[src/rtl/shift_normalizer_if.sv]
// Request/result bundle for the iterative shift normalizer.
// The requester holds the master side, the normalizer the slave side.
interface shift_normalizer_if #(
  parameter int WIDTH = 32,
  parameter int CNT_W = $clog2(WIDTH) + 1
);
  logic             start_in;
  logic             mode_in;
  logic [WIDTH-1:0] data_in;
  logic             busy_out;
  logic             done_out;
  logic [WIDTH-1:0] norm_out;
  logic [CNT_W-1:0] count_out;
  logic             zero_out;

  modport master (
    output start_in, mode_in, data_in,
    input  busy_out, done_out, norm_out, count_out, zero_out
  );

  modport slave (
    input  start_in, mode_in, data_in,
    output busy_out, done_out, norm_out, count_out, zero_out
  );
endinterface

[src/rtl/shift_normalizer.sv]
// Iterative normalizer: shifts the operand one bit per cycle until the MSB (left mode)
// or LSB (right mode) is set, reporting the shift count (CLZ / CTZ).
module shift_normalizer #(
  parameter int WIDTH = 32,
  parameter int CNT_W = $clog2(WIDTH) + 1
) (
  input  logic                 clk,
  input  logic                 rst_n,
  shift_normalizer_if.slave    bus
);

  typedef enum logic [1:0] {
    IDLE  = 2'd0,
    SHIFT = 2'd1,
    DONE  = 2'd2
  } state_t;

  state_t           state_reg,  state_next;
  logic [WIDTH-1:0] shift_reg,  shift_next;
  logic [CNT_W-1:0] cnt_reg,    cnt_next;
  logic             mode_reg,   mode_next;
  logic [WIDTH-1:0] norm_reg,   norm_next;
  logic [CNT_W-1:0] count_reg,  count_next;
  logic             zero_reg,   zero_next;
  logic             target_bit;

  always_ff @(posedge clk or negedge rst_n) begin
    if (!rst_n) begin
      state_reg <= IDLE;
      shift_reg <= '0;
      cnt_reg   <= '0;
      mode_reg  <= 1'b0;
      norm_reg  <= '0;
      count_reg <= '0;
      zero_reg  <= 1'b0;
    end else begin
      state_reg <= state_next;
      shift_reg <= shift_next;
      cnt_reg   <= cnt_next;
      mode_reg  <= mode_next;
      norm_reg  <= norm_next;
      count_reg <= count_next;
      zero_reg  <= zero_next;
    end
  end

  // Only the registered mode steers the shift; mode_in is ignored once accepted.
  assign target_bit = mode_reg ? shift_reg[0] : shift_reg[WIDTH-1];

  always_comb begin
    state_next = state_reg;
    shift_next = shift_reg;
    cnt_next   = cnt_reg;
    mode_next  = mode_reg;
    norm_next  = norm_reg;
    count_next = count_reg;
    zero_next  = zero_reg;

    case (state_reg)
      IDLE: begin
        if (bus.start_in) begin
          shift_next = bus.data_in;
          mode_next  = bus.mode_in;
          cnt_next   = '0;
          if (bus.data_in == '0) begin
            // Zero operand short-circuits straight to DONE with a full-width count.
            zero_next  = 1'b1;
            cnt_next   = CNT_W'(WIDTH);
            norm_next  = '0;
            count_next = CNT_W'(WIDTH);
            state_next = DONE;
          end else begin
            zero_next  = 1'b0;
            state_next = SHIFT;
          end
        end
      end

      SHIFT: begin
        if (target_bit) begin
          norm_next  = shift_reg;
          count_next = cnt_reg;
          state_next = DONE;
        end else begin
          shift_next = mode_reg ? (shift_reg >> 1) : (shift_reg << 1);
          cnt_next   = cnt_reg + CNT_W'(1);
        end
      end

      DONE: begin
        state_next = IDLE;
      end

      default: begin
        state_next = IDLE;
      end
    endcase
  end

  assign bus.busy_out  = (state_reg == SHIFT) || (state_reg == DONE);
  assign bus.done_out  = (state_reg == DONE);
  assign bus.norm_out  = norm_reg;
  assign bus.count_out = count_reg;
  assign bus.zero_out  = zero_reg;

endmodule

[src/flat_wrapper.sv]
// flat-port wrapper written by rule: the top's interface ports become plain ports
module shift_normalizer_flat 
#(
  parameter int WIDTH = 32,
  parameter int CNT_W = $clog2(WIDTH) + 1
)
  (clk, rst_n, bus_start_in, bus_mode_in, bus_data_in, bus_busy_out, bus_done_out, bus_norm_out, bus_count_out, bus_zero_out);
  shift_normalizer_if #(.WIDTH(WIDTH), .CNT_W(CNT_W)) bus_i ();
  input  logic clk;
  input  logic rst_n;
  input wire logic [$bits(bus_i.start_in)-1:0] bus_start_in;
  input wire logic [$bits(bus_i.mode_in)-1:0] bus_mode_in;
  input wire logic [$bits(bus_i.data_in)-1:0] bus_data_in;
  output wire logic [$bits(bus_i.busy_out)-1:0] bus_busy_out;
  output wire logic [$bits(bus_i.done_out)-1:0] bus_done_out;
  output wire logic [$bits(bus_i.norm_out)-1:0] bus_norm_out;
  output wire logic [$bits(bus_i.count_out)-1:0] bus_count_out;
  output wire logic [$bits(bus_i.zero_out)-1:0] bus_zero_out;
  assign bus_i.start_in = bus_start_in;
  assign bus_i.mode_in = bus_mode_in;
  assign bus_i.data_in = bus_data_in;
  assign bus_busy_out = bus_i.busy_out;
  assign bus_done_out = bus_i.done_out;
  assign bus_norm_out = bus_i.norm_out;
  assign bus_count_out = bus_i.count_out;
  assign bus_zero_out = bus_i.zero_out;
  shift_normalizer #(.WIDTH(WIDTH), .CNT_W(CNT_W)) u_core (.clk(clk), .rst_n(rst_n), .bus(bus_i));
endmodule
[config.mk]
export PLATFORM = asap7
export DESIGN_NAME = shift_normalizer_flat
export DESIGN_NICKNAME = d
export VERILOG_FILES = /design/src/rtl/shift_normalizer_if.sv /design/src/rtl/shift_normalizer.sv /design/src/flat_wrapper.sv
export SDC_FILE = /design/constraint.sdc
export NUM_CORES = 1
export LEC_CHECK = 0
export ABC_AREA = 1
export BUFFER_PORTS_ARGS = -buffer_cell BUFx2_ASAP7_75t_R
export CAP_MARGIN = 10
export CORE_MARGIN = 1
export CORE_UTILIZATION = 55
export CORNER = BC
export DETAILED_ROUTE_END_ITERATION = 7
export PLACE_DENSITY = 0.78
export SETUP_SLACK_MARGIN = 5.0
export SLEW_MARGIN = 15
export SYNTH_ARGS = -nofsm -noshare
export SYNTH_HDL_FRONTEND = slang
export SYNTH_SLANG_ARGS = --single-unit
[constraint.sdc]
# times in ps, capacitances in fF
create_clock -name clk -period 410 [get_ports clk]
set_input_delay 82 -clock clk [delete_from_list [all_inputs] [get_ports clk]]
set_output_delay 82 -clock clk [all_outputs]
set_load 2 [all_outputs]
# Word level (Yosys, flattened, before mapping)
# Cells that the tools add are included.
# word_totals
reg_bits,80
inputBits,36
output_inout_bits,41
elab_cells,44
# op_classes
add_sub_neg,1
n_eq_ne,6
muxes,22
n_reduce_logical,8
# ops
op,count
two-way mux 32 bit,6
one-hot mux 32 bit (2 select lines),2
two-way mux 6 bit,6
zero test 32 bit,1
one-hot mux 6 bit (2 select lines),2
"adder 6 x 1 -> 6 bit, second input constant",1
two-way mux 2 bit,3
"!= test 2 x 1 -> 1 bit, second input constant",2
"!= test 2 bit, second input constant",2
one-hot mux 2 bit (2 select lines),1
AND reduction 2 bit,2
AND reduction 4 bit,1
AND reduction 3 bit,1
"== test 2 x 1 -> 1 bit, second input constant",1
"== test 2 bit, second input constant",1
zero test 2 bit,1
two-way mux 1 bit,2
nonzero test 2 bit,1
logical OR 1 bit,1

# Logic depth before layout (Yosys ltp)
# Gate-level depths: netlist of run 1.
# depth
depth_word,4
ltp_mapped,10
depth_no_buf,8

# Least setup slack after synthesis of run 1
# No wires, ideal clock.
# synth_path
path_kind,input -> register
start,input bus_data_in[9]
end,"register u_core.norm_reg[13], in the netlist u_core.bus.norm_out[13]"
setup_time_ps,15.0
t_arrival_ps,207.1
required_ps,395.0
path_slack_ps,187.9
cell_stages,10
path_buffers,2
cell_sequence,NOR2x1 > NAND2x1 > NOR2x1 > NAND2x1 > INVx1 > AOI21x1 > BUFx6f > BUFx3 > OAI21x1 > NAND2x1
# synth_between
elab_chain_cells,3
# synth_rtl
element,line,text
"start, declared",flat_wrapper.sv:13,input wire logic [$bits(bus_i.data_in)-1:0] bus_data_in;
zero test 32 bit,shift_normalizer.sv:65,if (bus.data_in == '0) begin
!= test 2 x 1 -> 1 bit (no source line),n/a,
AND reduction 4 bit (no source line),n/a,
"end signal, assigned",shift_normalizer.sv:41,norm_reg <= norm_next;
"end, declared",shift_normalizer.sv:22,"logic [WIDTH-1:0] norm_reg, norm_next;"
# No other way between the ends.
# A chain may end at the register's enable or synchronous reset.

# Worst setup path after layout of run 1
# layout_path
start,register u_core.state_reg[0]
end,output bus_busy_out
# layout_between
elab_chain_cells,2
word_cells_on_any_way,3
classes_between,2 x eq/ne; 1 x reduce/logical
# layout_rtl
element,line,text
"start, declared",shift_normalizer.sv:18,"state_t state_reg, state_next;"
"start signal, assigned",shift_normalizer.sv:37,state_reg <= state_next;
== test 2 x 1 -> 1 bit / == test 2 bit (equally long branches),shift_normalizer.sv:100,assign bus.busy_out = (state_reg == SHIFT) || (state_reg == DONE);
logical OR 1 bit *,shift_normalizer.sv:100,
"end, declared",flat_wrapper.sv:14,output wire logic [$bits(bus_i.busy_out)-1:0] bus_busy_out;
# Every way passes the cells marked *; elsewhere a longest branch is shown, timed or not.

==> PnR_summary.wiki, run 1 <==
{| class="wikitable"
! Metric !! Value
|-
| Count of nets after finishing || 723
|-
| Number of distinct library cells after synthesis || 27
|-
| Maximum number of buffers from clock root to sink || 2
|-
| Worst Clk Skew || 3.37 ps
|-
| Sum of routed wire length over all layers || 1310 microns
|-
| Fill cells || 751
|-
| Final weighted congestion in routability-driven placement || around 0.56
|-
| Leakage power || 0.0377 uW
|-
| Peak supply drop || 0.0109 V
|-
| Clock root buffer || BUFx4_ASAP7_75t_R
|-
| Required @ worst endpoint || roughly 330 ps
|-
| Proportion of power drawn by the clock network || 0.099
|-
| Die Area || 190 sq um
|-
| Mean cell area of the mapped netlist || 0.138 sq um
|-
| Startpoint Class || flop
|-
| Die Y-Extent || 13.8 microns
|-
| Synthesized flop and latch total || 80
|-
| WL M4 || 99 microns
|-
| Worst-Margin Slew || 196 ps
|-
| Hold buffer count at CTS || 0
|-
| Insertion delay of the later-clocked pin in the worst-skew pair || 48 ps
|-
| HP Start || u_core.cnt_reg[2]$_DFFE_PN0P_
|-
| Die X || 13.8 microns
|-
| Drt first-iter violations || 144
|-
| TritonCTS clock tree || built
|-
| Final TNS setup || 0 ps
|-
| Fraction of final layout cells sized beyond drive strength 1 || 0.168
|-
| Pwr dens || between 20,000 and 25,000 mW/mm^2
|-
| Cell count after synthesis || 553
|-
| Vias in the first global route || between 4,000 and 5,000
|-
| Total overflow reported by the global router || 0
|-
| Critical Path Fanout Max || 101
|-
| Final Worst Setup Slack || 90.9 ps
|-
| Data arrival, critical path || 237 ps
|-
| Kind of end point of the critical path || output pin
|-
| Maximum number of pins on one net before global-route repair || 102
|-
| Slew HR || 0.388
|-
| Sequential cell area || 30.3 sq um
|-
| Number of cells upsized or downsized after cts || 0
|-
| Number of buffers created by CTS || 9
|-
| Area used by multi-input combinational logic || around 40 sq um
|-
| RSZ-0062 raised after global routing || no
|-
| Switching share of total power || 0.508
|-
| Depth of the CTS H-tree || 3
|-
| M2 wire length || 484 microns
|-
| Syn Std Cell Area || 76.4 sq um
|-
| Clock-pin slew reported for the worst setup and hold paths after clock tree synthesis || 19 ps
|-
| Sequential cell area fraction in the yosys report || 0.397
|-
| Worst slack, placed || around 120 ps
|-
| Total of endpoints with negative setup slack in the final report || 0
|-
| Initial Util || 0.562
|-
| Via-per-instance ratio || 6.46
|-
| Setup slack of the worst register-to-register path || a little over 100 ps
|-
| Type of the most critical hold path || flop to flop
|-
| Global-route wire length before repair || about 2200 microns
|-
| Top routing layer in use || M5
|-
| Internal Power || just under 1000 uW
|-
| Wirelength per Cell || approximately 1.7 microns
|-
| Cell taking the most area after synthesis || DFFASRHQNx1_ASAP7_75t_R
|-
| Status || finished clean
|-
| Number of optimization iterations in the first detailed-route pass || 3
|-
| Synth warn || 1
|-
| Net switching power figure || 1000 uW
|-
| Routed length on M3 || around 700 microns
|-
| Setup Buffers After CTS || 0
|-
| Class of the most critical setup path || flop to output pin
|-
| Biggest area contributors in the synthesized netlist || DFFASRHQNx1_ASAP7_75t_R (40%), NOR2x1_ASAP7_75t_R (11%), NAND2x1_ASAP7_75t_R (10%), NAND3x1_ASAP7_75t_R (8.0%), OAI21x1_ASAP7_75t_R (6.3%)
|-
| Top-area cell type share of the netlist area || 0.397
|-
| Achievable Freq || 3130 MHz
|-
| Port Buffers || 76
|-
| Worst hold path stage count || 1
|-
| Clk sinks || 80
|-
| Row cnt || 43
|-
| Num ports || 77
|-
| Final hold viol count || 0
|-
| GRT Resource Usage Total || 0.0891
|-
| Antenna Violating Nets Remaining || 0
|-
| Placed wire-length estimate after detailed placement || 957 microns
|-
| Slew Viols, Final || 0
|-
| Total vias in the final route || ~5,000
|-
| Part of the total power dissipated in sequential elements || 0.292
|-
| Startpoint of the worst-slack reg-to-reg timing path || u_core.state_reg[0]$_DFFE_PN0P_
|-
| Remaining design rule violation count || 0
|-
| Core region area || 136 sq um
|-
| R2r endpoint || u_core.bus.norm_out[30]$_DFFE_PN0P_
|-
| Number of cells on the worst reg-to-reg path || 8
|-
| Hold-critical path endpoint || u_core.cnt_reg[2]$_DFFE_PN0P_
|-
| Final Critical Period || ~320 ps
|-
| Count of antenna diodes in the layout || 0
|-
| Area growth syn-to-layout || 13.4%
|-
| Period utilisation layout || 0.778
|-
| Total of max-cap violations || 0
|-
| Combinational fraction of design power || 0.609
|}
-- power by group through the flow --
stage,Clock [uW],Sequential (uW),Combinational [uW]
floorplan,0,567,1130
detailed placement,0,585,1190
CTS,197,578,1190
global placement,0,583,1180
global route,206,586,1260
finish,195,577,1200
-- through the flow --
stage	hold slack, ps	cell area (sq um)	power [uW]	utilization	std cells
6_report	43.7	86.7	1970	0.637	777
2_1_floorplan	42.0	79.9	1700	-	632
3_3_place_gp	44.1	85.0	1760	0.624	762
3_5_place_dp	44.2	85.0	1780	0.624	762
4_1_cts	44.3	86.7	1970	0.637	777
5_1_grt	42.8	86.7	2050	0.637	777
-- cell usage in the layout (no fill, tap or decap) --
cell	count
OAI21x1_ASAP7_75t_R	41
AND3x1_ASAP7_75t_R	2
AO22x1_ASAP7_75t_R	32
BUFx3_ASAP7_75t_R	6
NAND3x1_ASAP7_75t_R	38
TIEHIx1_ASAP7_75t_R	80
INVx2_ASAP7_75t_R	2
OR3x1_ASAP7_75t_R	1
OA21x2_ASAP7_75t_R	5
DFFASRHQNx1_ASAP7_75t_R	80
NOR2x1_ASAP7_75t_R	95
BUFx12_ASAP7_75t_R	1
AOI21x1_ASAP7_75t_R	32
BUFx4_ASAP7_75t_R	9
OR2x2_ASAP7_75t_R	1
AND2x2_ASAP7_75t_R	3
NAND2x1_ASAP7_75t_R	87
AO21x1_ASAP7_75t_R	34
NAND2x2_ASAP7_75t_R	3
AOI22x1_ASAP7_75t_R	1
OAI22x1_ASAP7_75t_R	1
BUFx2_ASAP7_75t_R	77
BUFx6f_ASAP7_75t_R	3
BUFx8_ASAP7_75t_R	2
INVx3_ASAP7_75t_R	3
INVx1_ASAP7_75t_R	51
AND2x4_ASAP7_75t_R	1
-- critical path, stage by stage (launching register included) --
cell	delay, ps
DFFASRHQNx1_ASAP7_75t_R	51
INVx2_ASAP7_75t_R	17
NAND2x2_ASAP7_75t_R	13
BUFx6f_ASAP7_75t_R	37
INVx1_ASAP7_75t_R	26
OR2x2_ASAP7_75t_R	24
BUFx2_ASAP7_75t_R	15
-- layout make-up --
type | count | area share
timing repair buffer | 85 | 0.0750
multi-input combinational | 377 | 0.458
clock buffer | 13 | 0.0182
tie | 80 | 0.0404
tap | 86 | 0.0289
clock inverter | 2 | 0.00168
sequential | 80 | 0.350
inverter | 54 | 0.0279
-- worst max path at each step --
stage / slack (ps) / depth (start not counted) / end / startpoint
global placement: 125 / 6 / u_core.bus.norm_out[21]$_DFFE_PN0P_ / bus_start_in
global route: 84 / 6 / bus_busy_out / u_core.state_reg[0]$_DFFE_PN0P_
detailed placement: 121 / 8 / u_core.bus.norm_out[30]$_DFFE_PN0P_ / u_core.state_reg[0]$_DFFE_PN0P_
CTS: 75 / 6 / bus_busy_out / u_core.state_reg[0]$_DFFE_PN0P_
floorplan: 188 / 10 / u_core.bus.norm_out[13]$_DFFE_PN0P_ / bus_data_in[9]
finish: 91 / 6 / bus_busy_out / u_core.state_reg[0]$_DFFE_PN0P_
-- cell usage after synthesis (all sizes together) --
cell type and instances:
NOR2 95, OAI21 41, AND3 2, BUF 41, INV 54, NAND2 90, OR3 1, OA21 5
AO21 34, NAND3 38, AND2 4, DFFASRHQN 80, OR2 1, AOI22 1, TIEHI 1, AO22 32
OAI22 1, AOI21 32
-- logic make-up after synthesis --
kind of cell,Yosys count,synth area share
AND/OR/NAND/NOR,231,0.304
AO/OA/AOI/OAI,146,0.216
buffers and inverters,95,0.0832
flip-flops,80,0.397
other,1,0.000572
-- metal layers --
layer  vias to the layer above  track usage
M1                        1974            -
M6                           0            0
M4                          54       0.0246
M3                         249        0.188
M7                           -            0
M2                        2739        0.190
M5                           0       0.0322
No activity file was read; power rests on OpenSTA's default activity.
==> inputs of run 2 (changes only) <==
==> constraint.sdc (replaced) <==
# times in ps, capacitances in fF
create_clock -name clk -period 334 [get_ports clk]
set_input_delay 66.8 -clock clk [delete_from_list [all_inputs] [get_ports clk]]
set_output_delay 66.8 -clock clk [all_outputs]
set_load 2 [all_outputs]
==> PnR_summary.wiki, run 2 (synthesis gave the netlist of run 1 again) <==
{| class="wikitable"
! Metric !! Value
|-
| Top library cells by usage in the layout, fill and taps aside || NOR2x1_ASAP7_75t_R (95), NAND2x1_ASAP7_75t_R (87), DFFASRHQNx1_ASAP7_75t_R (80), TIEHIx1_ASAP7_75t_R (80), BUFx2_ASAP7_75t_R (76)
|-
| Kind of end point of the critical path || output pin
|-
| Core region area || 136 sq um (unchanged)
|-
| Period utilisation layout || 0.921
|-
| Class of the most critical setup path || flop to output pin
|-
| Worst Clk Skew || 3.78 ps (+0.408 ps)
|-
| Number of optimization iterations in the first detailed-route pass || 4 (+1)
|-
| Drt first-iter violations || 125 (-13%)
|-
| Data arrival, critical path || 241 ps (+4 ps)
|-
| Number of cells upsized or downsized after cts || 0 (unchanged)
|-
| Worst hold margin || 26.2 ps (-17.5 ps)
|-
| Ordered list of cells on the worst path || INVx2 -> NAND2x2 -> BUFx8 -> INVx1 -> OR2x2 -> BUFx2
|-
| Leakage power || 0.0380 uW (+0.84%)
|-
| Required @ worst endpoint || 267 ps (-61 ps)
|-
| Final Critical Period || 307 ps
|-
| Final hold viol count || 0 (unchanged)
|-
| Maximum number of buffers from clock root to sink || 2 (unchanged)
|-
| Sum of routed wire length over all layers || 1350 microns (+2.6%)
|-
| Number of cells on the worst reg-to-reg path || 7 (-1)
|-
| Overall Power || 2430 uW (+23%)
|-
| Total of max-cap violations || 0 (unchanged)
|-
| Startpoint Class || flop
|-
| Final TNS setup || 0 ps (unchanged)
|-
| Row cnt || 43 (unchanged)
|-
| Worst slack, placed || 65.8 ps (-55.3 ps)
|-
| Antenna Violating Nets Remaining || 0 (unchanged)
|-
| Fraction of final layout cells sized beyond drive strength 1 || 0.171 (+0.00360)
|-
| Highest cell delay on the worst timing path || 50 ps (about the same)
|-
| Clk sinks || 80 (unchanged)
|-
| Wirelength per Cell || 1.73 microns (+2.2%)
|-
| Area used by multi-input combinational logic || 39.7 sq um (unchanged)
|-
| Pwr dens || 28,000 mW/mm^2 (+23%)
|-
| Total vias in the final route || 5,073 (+1.1%)
|-
| Depth of the CTS H-tree || 3 (unchanged)
|-
| Num ports || 77 (unchanged)
|-
| Port Buffers || 76 (unchanged)
|-
| Final Worst Setup Slack || 26.5 ps (-64.4 ps)
|-
| Type of the most critical hold path || input pin to asynchronous set/reset pin
|-
| Total overflow reported by the global router || 0 (unchanged)
|-
| R2r endpoint || u_core.bus.norm_out[11]$_DFFE_PN0P_
|-
| Fill cells || 730 (-2.8%)
|-
| Worst-Margin Slew || 188 ps (-7.27 ps)
|-
| Slew HR || 0.411 (+0.0227)
|-
| Via-per-instance ratio || 6.50 (+0.75%)
|-
| Remaining design rule violation count || 0 (unchanged)
|-
| Die X || 13.8 microns (unchanged)
|-
| Global-route wire length before repair || 2220 microns (about the same)
|-
| Count of nets after finishing || 725 (+0.28%)
|-
| Clock root buffer || BUFx4_ASAP7_75t_R
|-
| RSZ-0062 raised after global routing || no
|-
| Hold buffer count at CTS || 0 (unchanged)
|-
| Count of antenna diodes in the layout || 0 (unchanged)
|-
| Leading cell type in the layout, fill and taps excluded || NOR2x1_ASAP7_75t_R
|-
| Slew Viols, Final || 0 (unchanged)
|-
| Vias in the first global route || 4,850 (+0.79%)
|-
| Status || finished clean
|-
| Maximum number of pins on one net before global-route repair || 102 (unchanged)
|-
| Die Area || 190 sq um (unchanged)
|-
| Clock-pin slew reported for the worst setup and hold paths after clock tree synthesis || 19 ps (about the same)
|-
| Die Y-Extent || 13.8 microns (unchanged)
|-
| Sequential cell area || 30.3 sq um (unchanged)
|-
| Insertion delay of the later-clocked pin in the worst-skew pair || 48 ps (about the same)
|-
| Achievable Freq || 3250 MHz
|-
| Placed wire-length estimate after detailed placement || 966 microns (+0.98%)
|-
| Total of endpoints with negative setup slack in the final report || 0 (unchanged)
|-
| Slowest cell on crit path || DFFASRHQNx1_ASAP7_75t_R
|-
| Setup slack of the worst register-to-register path || 83 ps (-21 ps)
|-
| Critical Path Fanout Max || 101 (unchanged)
|-
| GRT Resource Usage Total || 0.0890 (about the same)
|-
| Peak supply drop || 0.0111 V (+1.8%)
|-
| Number of buffers created by CTS || 9 (unchanged)
|-
| Area growth syn-to-layout || 13.9%
|-
| Final weighted congestion in routability-driven placement || 0.531 (-5.4%)
|-
| Startpoint of the worst-slack reg-to-reg timing path || u_core.mode_reg$_DFFE_PN0P_
|-
| Initial Util || 0.562 (unchanged)
|-
| Setup Buffers After CTS || 0 (unchanged)
|-
| TritonCTS clock tree || built
|}
[run 2: cell types whose count changed in the layout (fill, tap and decap cells not counted)]
cell / change
INVx5_ASAP7_75t_R: +1
INVx3_ASAP7_75t_R: +1
BUFx6f_ASAP7_75t_R: +1
BUFx2_ASAP7_75t_R: -1
BUFx12_ASAP7_75t_R: -1
BUFx8_ASAP7_75t_R: +2
[run 2: final cells by class]
class                      instances  share of cell area
multi-input combinational        377               0.456
sequential                        80               0.348
timing repair buffer              87              0.0784
tie                               80              0.0402
tap                               86              0.0288
inverter                          54              0.0278
clock buffer                      12              0.0166
clock inverter                     4             0.00369
[run 2: critical path, delay by kind of cell (launching register included)]
kind                   cells  cell delay (ps)
and+or+nand+nor            2               35
DFF                        1               50
buffers and inverters      4               93
[run 2: power by group]
group	switching [uW]	internal [uW]	total (uW)
clock network	130	112	242
logic	955	532	1490
registers	161	545	706
total	1250	1190	2430
[run 2: how the worst max path moves through the flow]
stage | start | endpoint | slack (ps) | cells past startpoint
final | u_core.state_reg[0]$_DFFE_PN0P_ | bus_busy_out | 27 | 6
after global routing | u_core.state_reg[0]$_DFFE_PN0P_ | bus_busy_out | 12 | 6
after CTS | u_core.state_reg[0]$_DFFE_PN0P_ | bus_busy_out | 12 | 6
after detailed placement | u_core.state_reg[0]$_DFFE_PN0P_ | bus_busy_out | 66 | 6
after global placement | u_core.state_reg[0]$_DFFE_PN0P_ | bus_busy_out | 72 | 6
after floorplan | bus_data_in[9] | u_core.bus.norm_out[13]$_DFFE_PN0P_ | 127 | 10
[run 2: metal layers]
metal	up-vias	wire length, microns	track usage
M7	-	0	0
M6	0	0	0
M5	0	52	0.0329
M4	58	116	0.0251
M3	272	716	0.193
M2	2764	461	0.183
M1	1979	-	-
[run 2: metrics by stage]
| step | cells | utilization | area (sq um) |
|---|---|---|---|
| floorplan | 632 | - | 79.9 |
| global placement | 764 | 0.627 | 85.2 |
| detailed placement | 764 | 0.627 | 85.2 |
| CTS | 780 | 0.640 | 87.0 |
| global route | 780 | 0.640 | 87.0 |
| finish | 780 | 0.640 | 87.0 |
==> inputs of run 3 (changes only) <==
--- a/config.mk
+++ b/config.mk
@@ -8,6 +8,7 @@
 export ABC_AREA = 1
 export BUFFER_PORTS_ARGS = -buffer_cell BUFx2_ASAP7_75t_R
 export CAP_MARGIN = 10
+export CORE_ASPECT_RATIO = 1.1
 export CORE_MARGIN = 1
 export CORE_UTILIZATION = 55
 export CORNER = BC
==> PnR_summary.wiki, run 3 (synthesis gave the netlist of run 1 again) <==
{| class="wikitable"
! Metric !! Value
|-
| Sum of routed wire length over all layers || 1330 microns (-1.2%)
|-
| Final weighted congestion in routability-driven placement || 0.539 (+1.5%)
|-
| Global-route wire length before repair || 2210 microns (about the same)
|-
| Insertion delay of the later-clocked pin in the worst-skew pair || 48 ps (about the same)
|-
| Total vias in the final route || 5,049 (-0.47%)
|-
| Data arrival, critical path || 235 ps (-6 ps)
|-
| Ordered list of cells on the worst path || INVx2 -> NAND2x2 -> BUFx6f -> INVx1 -> OR2x2 -> BUFx2
|-
| Worst Clk Skew || 3.22 ps (-0.560 ps)
|-
| Clock root buffer || BUFx4_ASAP7_75t_R
|-
| Proportion of power drawn by the clock network || 0.102 (+0.003)
|-
| Worst-Margin Slew || 181 ps (-7.38 ps)
|-
| Cell area after layout || 87.3 sq um (+0.25%)
|-
| Via-per-instance ratio || 6.44 (-0.98%)
|-
| Worst hold margin || 33.2 ps (+7.05 ps)
|-
| Clk sinks || 80 (unchanged)
|-
| Initial Util || 0.563 (+0.000964)
|-
| Leakage power || 0.0381 uW (+0.35%)
|-
| Total of max-cap violations || 0 (unchanged)
|-
| Setup Buffers After CTS || 0 (unchanged)
|-
| Net switching power figure || 1240 uW (-0.60%)
|-
| Die Area || 190 sq um (about the same)
|-
| Achievable Freq || 3310 MHz (+1.9%)
|-
| Count of antenna diodes in the layout || 0 (unchanged)
|-
| Port Buffers || 76 (unchanged)
|-
| Total cell area at the placement stage || 85.5 sq um (+0.24%)
|-
| Count of nets after finishing || 726 (+0.14%)
|-
| Die X || 13.2 microns (-4.0%)
|-
| Leading cell type in the layout, fill and taps excluded || NOR2x1_ASAP7_75t_R
|-
| Critical Path Fanout Max || 101 (unchanged)
|-
| Setup slack of the worst register-to-register path || 80 ps (-3 ps)
|-
| Class of the most critical setup path || flop to output pin
|-
| Depth of the CTS H-tree || 3 (unchanged)
|-
| Maximum number of buffers from clock root to sink || 2 (unchanged)
|-
| Number of cells on the worst reg-to-reg path || 8 (+1)
|-
| Status || finished clean
|-
| Number of optimization iterations in the first detailed-route pass || 2 (-2)
|-
| Final TNS setup || 0 ps (unchanged)
|-
| Vias in the first global route || 4,747 (-2.1%)
|-
| Startpoint Class || flop
|-
| Worst slack, placed || 70.0 ps (+4.27 ps)
|-
| Area growth syn-to-layout || 14.2%
|-
| Post-layout util || 0.643 (+0.00271)
|-
| Required @ worst endpoint || 267 ps (about the same)
|-
| Startpoint of the worst-slack reg-to-reg timing path || u_core.mode_reg$_DFFE_PN0P_
|-
| Hold-critical path endpoint || u_core.mode_reg$_DFFE_PN0P_
|-
| TritonCTS clock tree || built
|-
| Antenna Violating Nets Remaining || 0 (unchanged)
|-
| Final Critical Period || 302 ps (-5.80 ps)
|-
| Pwr dens || 28,100 mW/mm^2 (+0.51%)
|-
| Fraction of final layout cells sized beyond drive strength 1 || 0.171 (unchanged)
|-
| Slew HR || 0.434 (+0.0230)
|-
| Highest cell delay on the worst timing path || 49 ps (about the same)
|-
| Number of cells upsized or downsized after cts || 0 (unchanged)
|-
| Peak supply drop || 0.0184 V (+66%)
|-
| Total overflow reported by the global router || 0 (unchanged)
|-
| R2r endpoint || u_core.bus.norm_out[11]$_DFFE_PN0P_
|-
| Internal Power || 1210 uW (+2.2%)
|-
| Hold buffer count at CTS || 0 (unchanged)
|-
| Bufs and invs on worst path || 4 (unchanged)
|-
| Clock-pin slew reported for the worst setup and hold paths after clock tree synthesis || 17 ps (-2 ps)
|-
| Num ports || 77 (unchanged)
|-
| GRT Resource Usage Total || 0.0882 (-0.000871)
|-
| Fill cells || 721 (-1.2%)
|-
| Kind of end point of the critical path || output pin
|-
| HP Start || bus_mode_in
|-
| Period utilisation layout || 0.903 (-0.0174)
|-
| Type of the most critical hold path || input pin to flop
|-
| Number of buffers created by CTS || 9 (unchanged)
|-
| Final hold viol count || 0 (unchanged)
|-
| CP top delay family || buffers and inverters
|-
| Core region area || 136 sq um (-0.17%)
|-
| Top library cells by usage in the layout, fill and taps aside || NOR2x1_ASAP7_75t_R (95), NAND2x1_ASAP7_75t_R (87), DFFASRHQNx1_ASAP7_75t_R (80), TIEHIx1_ASAP7_75t_R (80), BUFx2_ASAP7_75t_R (78)
|-
| Row cnt || 45 (+4.7%)
|-
| Die Y-Extent || 14.4 microns (+4.2%)
|-
| Maximum number of pins on one net before global-route repair || 102 (unchanged)
|-
| Switching share of total power || 0.505 (-0.00692)
|-
| Final Worst Setup Slack || 32.3 ps (+5.80 ps)
|-
| Worst hold path stage count || 2
|-
| Slew Viols, Final || 0 (unchanged)
|-
| Part of the total power dissipated in sequential elements || 0.288 (-0.002)
|-
| Placed wire-length estimate after detailed placement || 964 microns (-0.25%)
|-
| Remaining design rule violation count || 0 (unchanged)
|-
| Drt first-iter violations || 133 (+6.4%)
|-
| Total of endpoints with negative setup slack in the final report || 0 (unchanged)
|-
| Wirelength per Cell || 1.70 microns (-1.7%)
|-
| RSZ-0062 raised after global routing || no
|-
| Combinational fraction of design power || 0.610 (about the same)
|-
| Slowest cell on crit path || DFFASRHQNx1_ASAP7_75t_R
|}
[run 3: how the worst max path moves through the flow]
| stage | startpoint | endpoint | slack, ps | cells after the start |
|---|---|---|---|---|
| 4_1_cts | u_core.state_reg[0]$_DFFE_PN0P_ | bus_busy_out | 18 | 6 |
| 5_1_grt | u_core.state_reg[0]$_DFFE_PN0P_ | bus_busy_out | 26 | 6 |
| 6_report | u_core.state_reg[0]$_DFFE_PN0P_ | bus_busy_out | 32 | 6 |
| 3_3_place_gp | u_core.state_reg[0]$_DFFE_PN0P_ | bus_busy_out | 72 | 6 |
| 3_5_place_dp | u_core.state_reg[0]$_DFFE_PN0P_ | bus_busy_out | 70 | 6 |
| 2_1_floorplan | bus_data_in[9] | u_core.bus.norm_out[13]$_DFFE_PN0P_ | 127 | 10 |
[run 3: final cells by class]
type / count / area [sq um] / area share
Multi-Input combinational cell: 377 / 39.7 / 0.455
Tap cell: 90 / 2.62 / 0.0301
Clock inverter: 1 / 0.102 / 0.00117
Clock buffer: 14 / 1.71 / 0.0195
Timing Repair Buffer: 88 / 6.88 / 0.0789
Tie cell: 80 / 3.50 / 0.0401
Inverter: 54 / 2.42 / 0.0277
Sequential cell: 80 / 30.3 / 0.348
[run 3: through the flow]
stage | total power (uW) | std cells
after floorplan | 2080 | 632
after global placement | 2180 | 769
after detailed placement | 2200 | 769
after CTS | 2450 | 784
after global routing | 2550 | 784
final | 2450 | 784
[run 3: power groups by stage]
| stage | combinational (uW) | clock (uW) | sequential (uW) |
|---|---|---|---|
| 2_1_floorplan | 1390 | 0 | 696 |
| 3_3_place_gp | 1470 | 0 | 714 |
| 3_5_place_dp | 1490 | 0 | 716 |
| 4_1_cts | 1490 | 254 | 707 |
| 5_1_grt | 1580 | 263 | 716 |
| 6_report | 1500 | 251 | 706 |
[run 3: layer usage]
layer  GRT usage  vias up  wire length [microns]
M1             -     1980                      -
M2         0.198     2777                    473
M3         0.181      239                    681
M4        0.0260       53                    132
M5        0.0257        0                     43
M6             0        0                      0
M7             0        -                      0
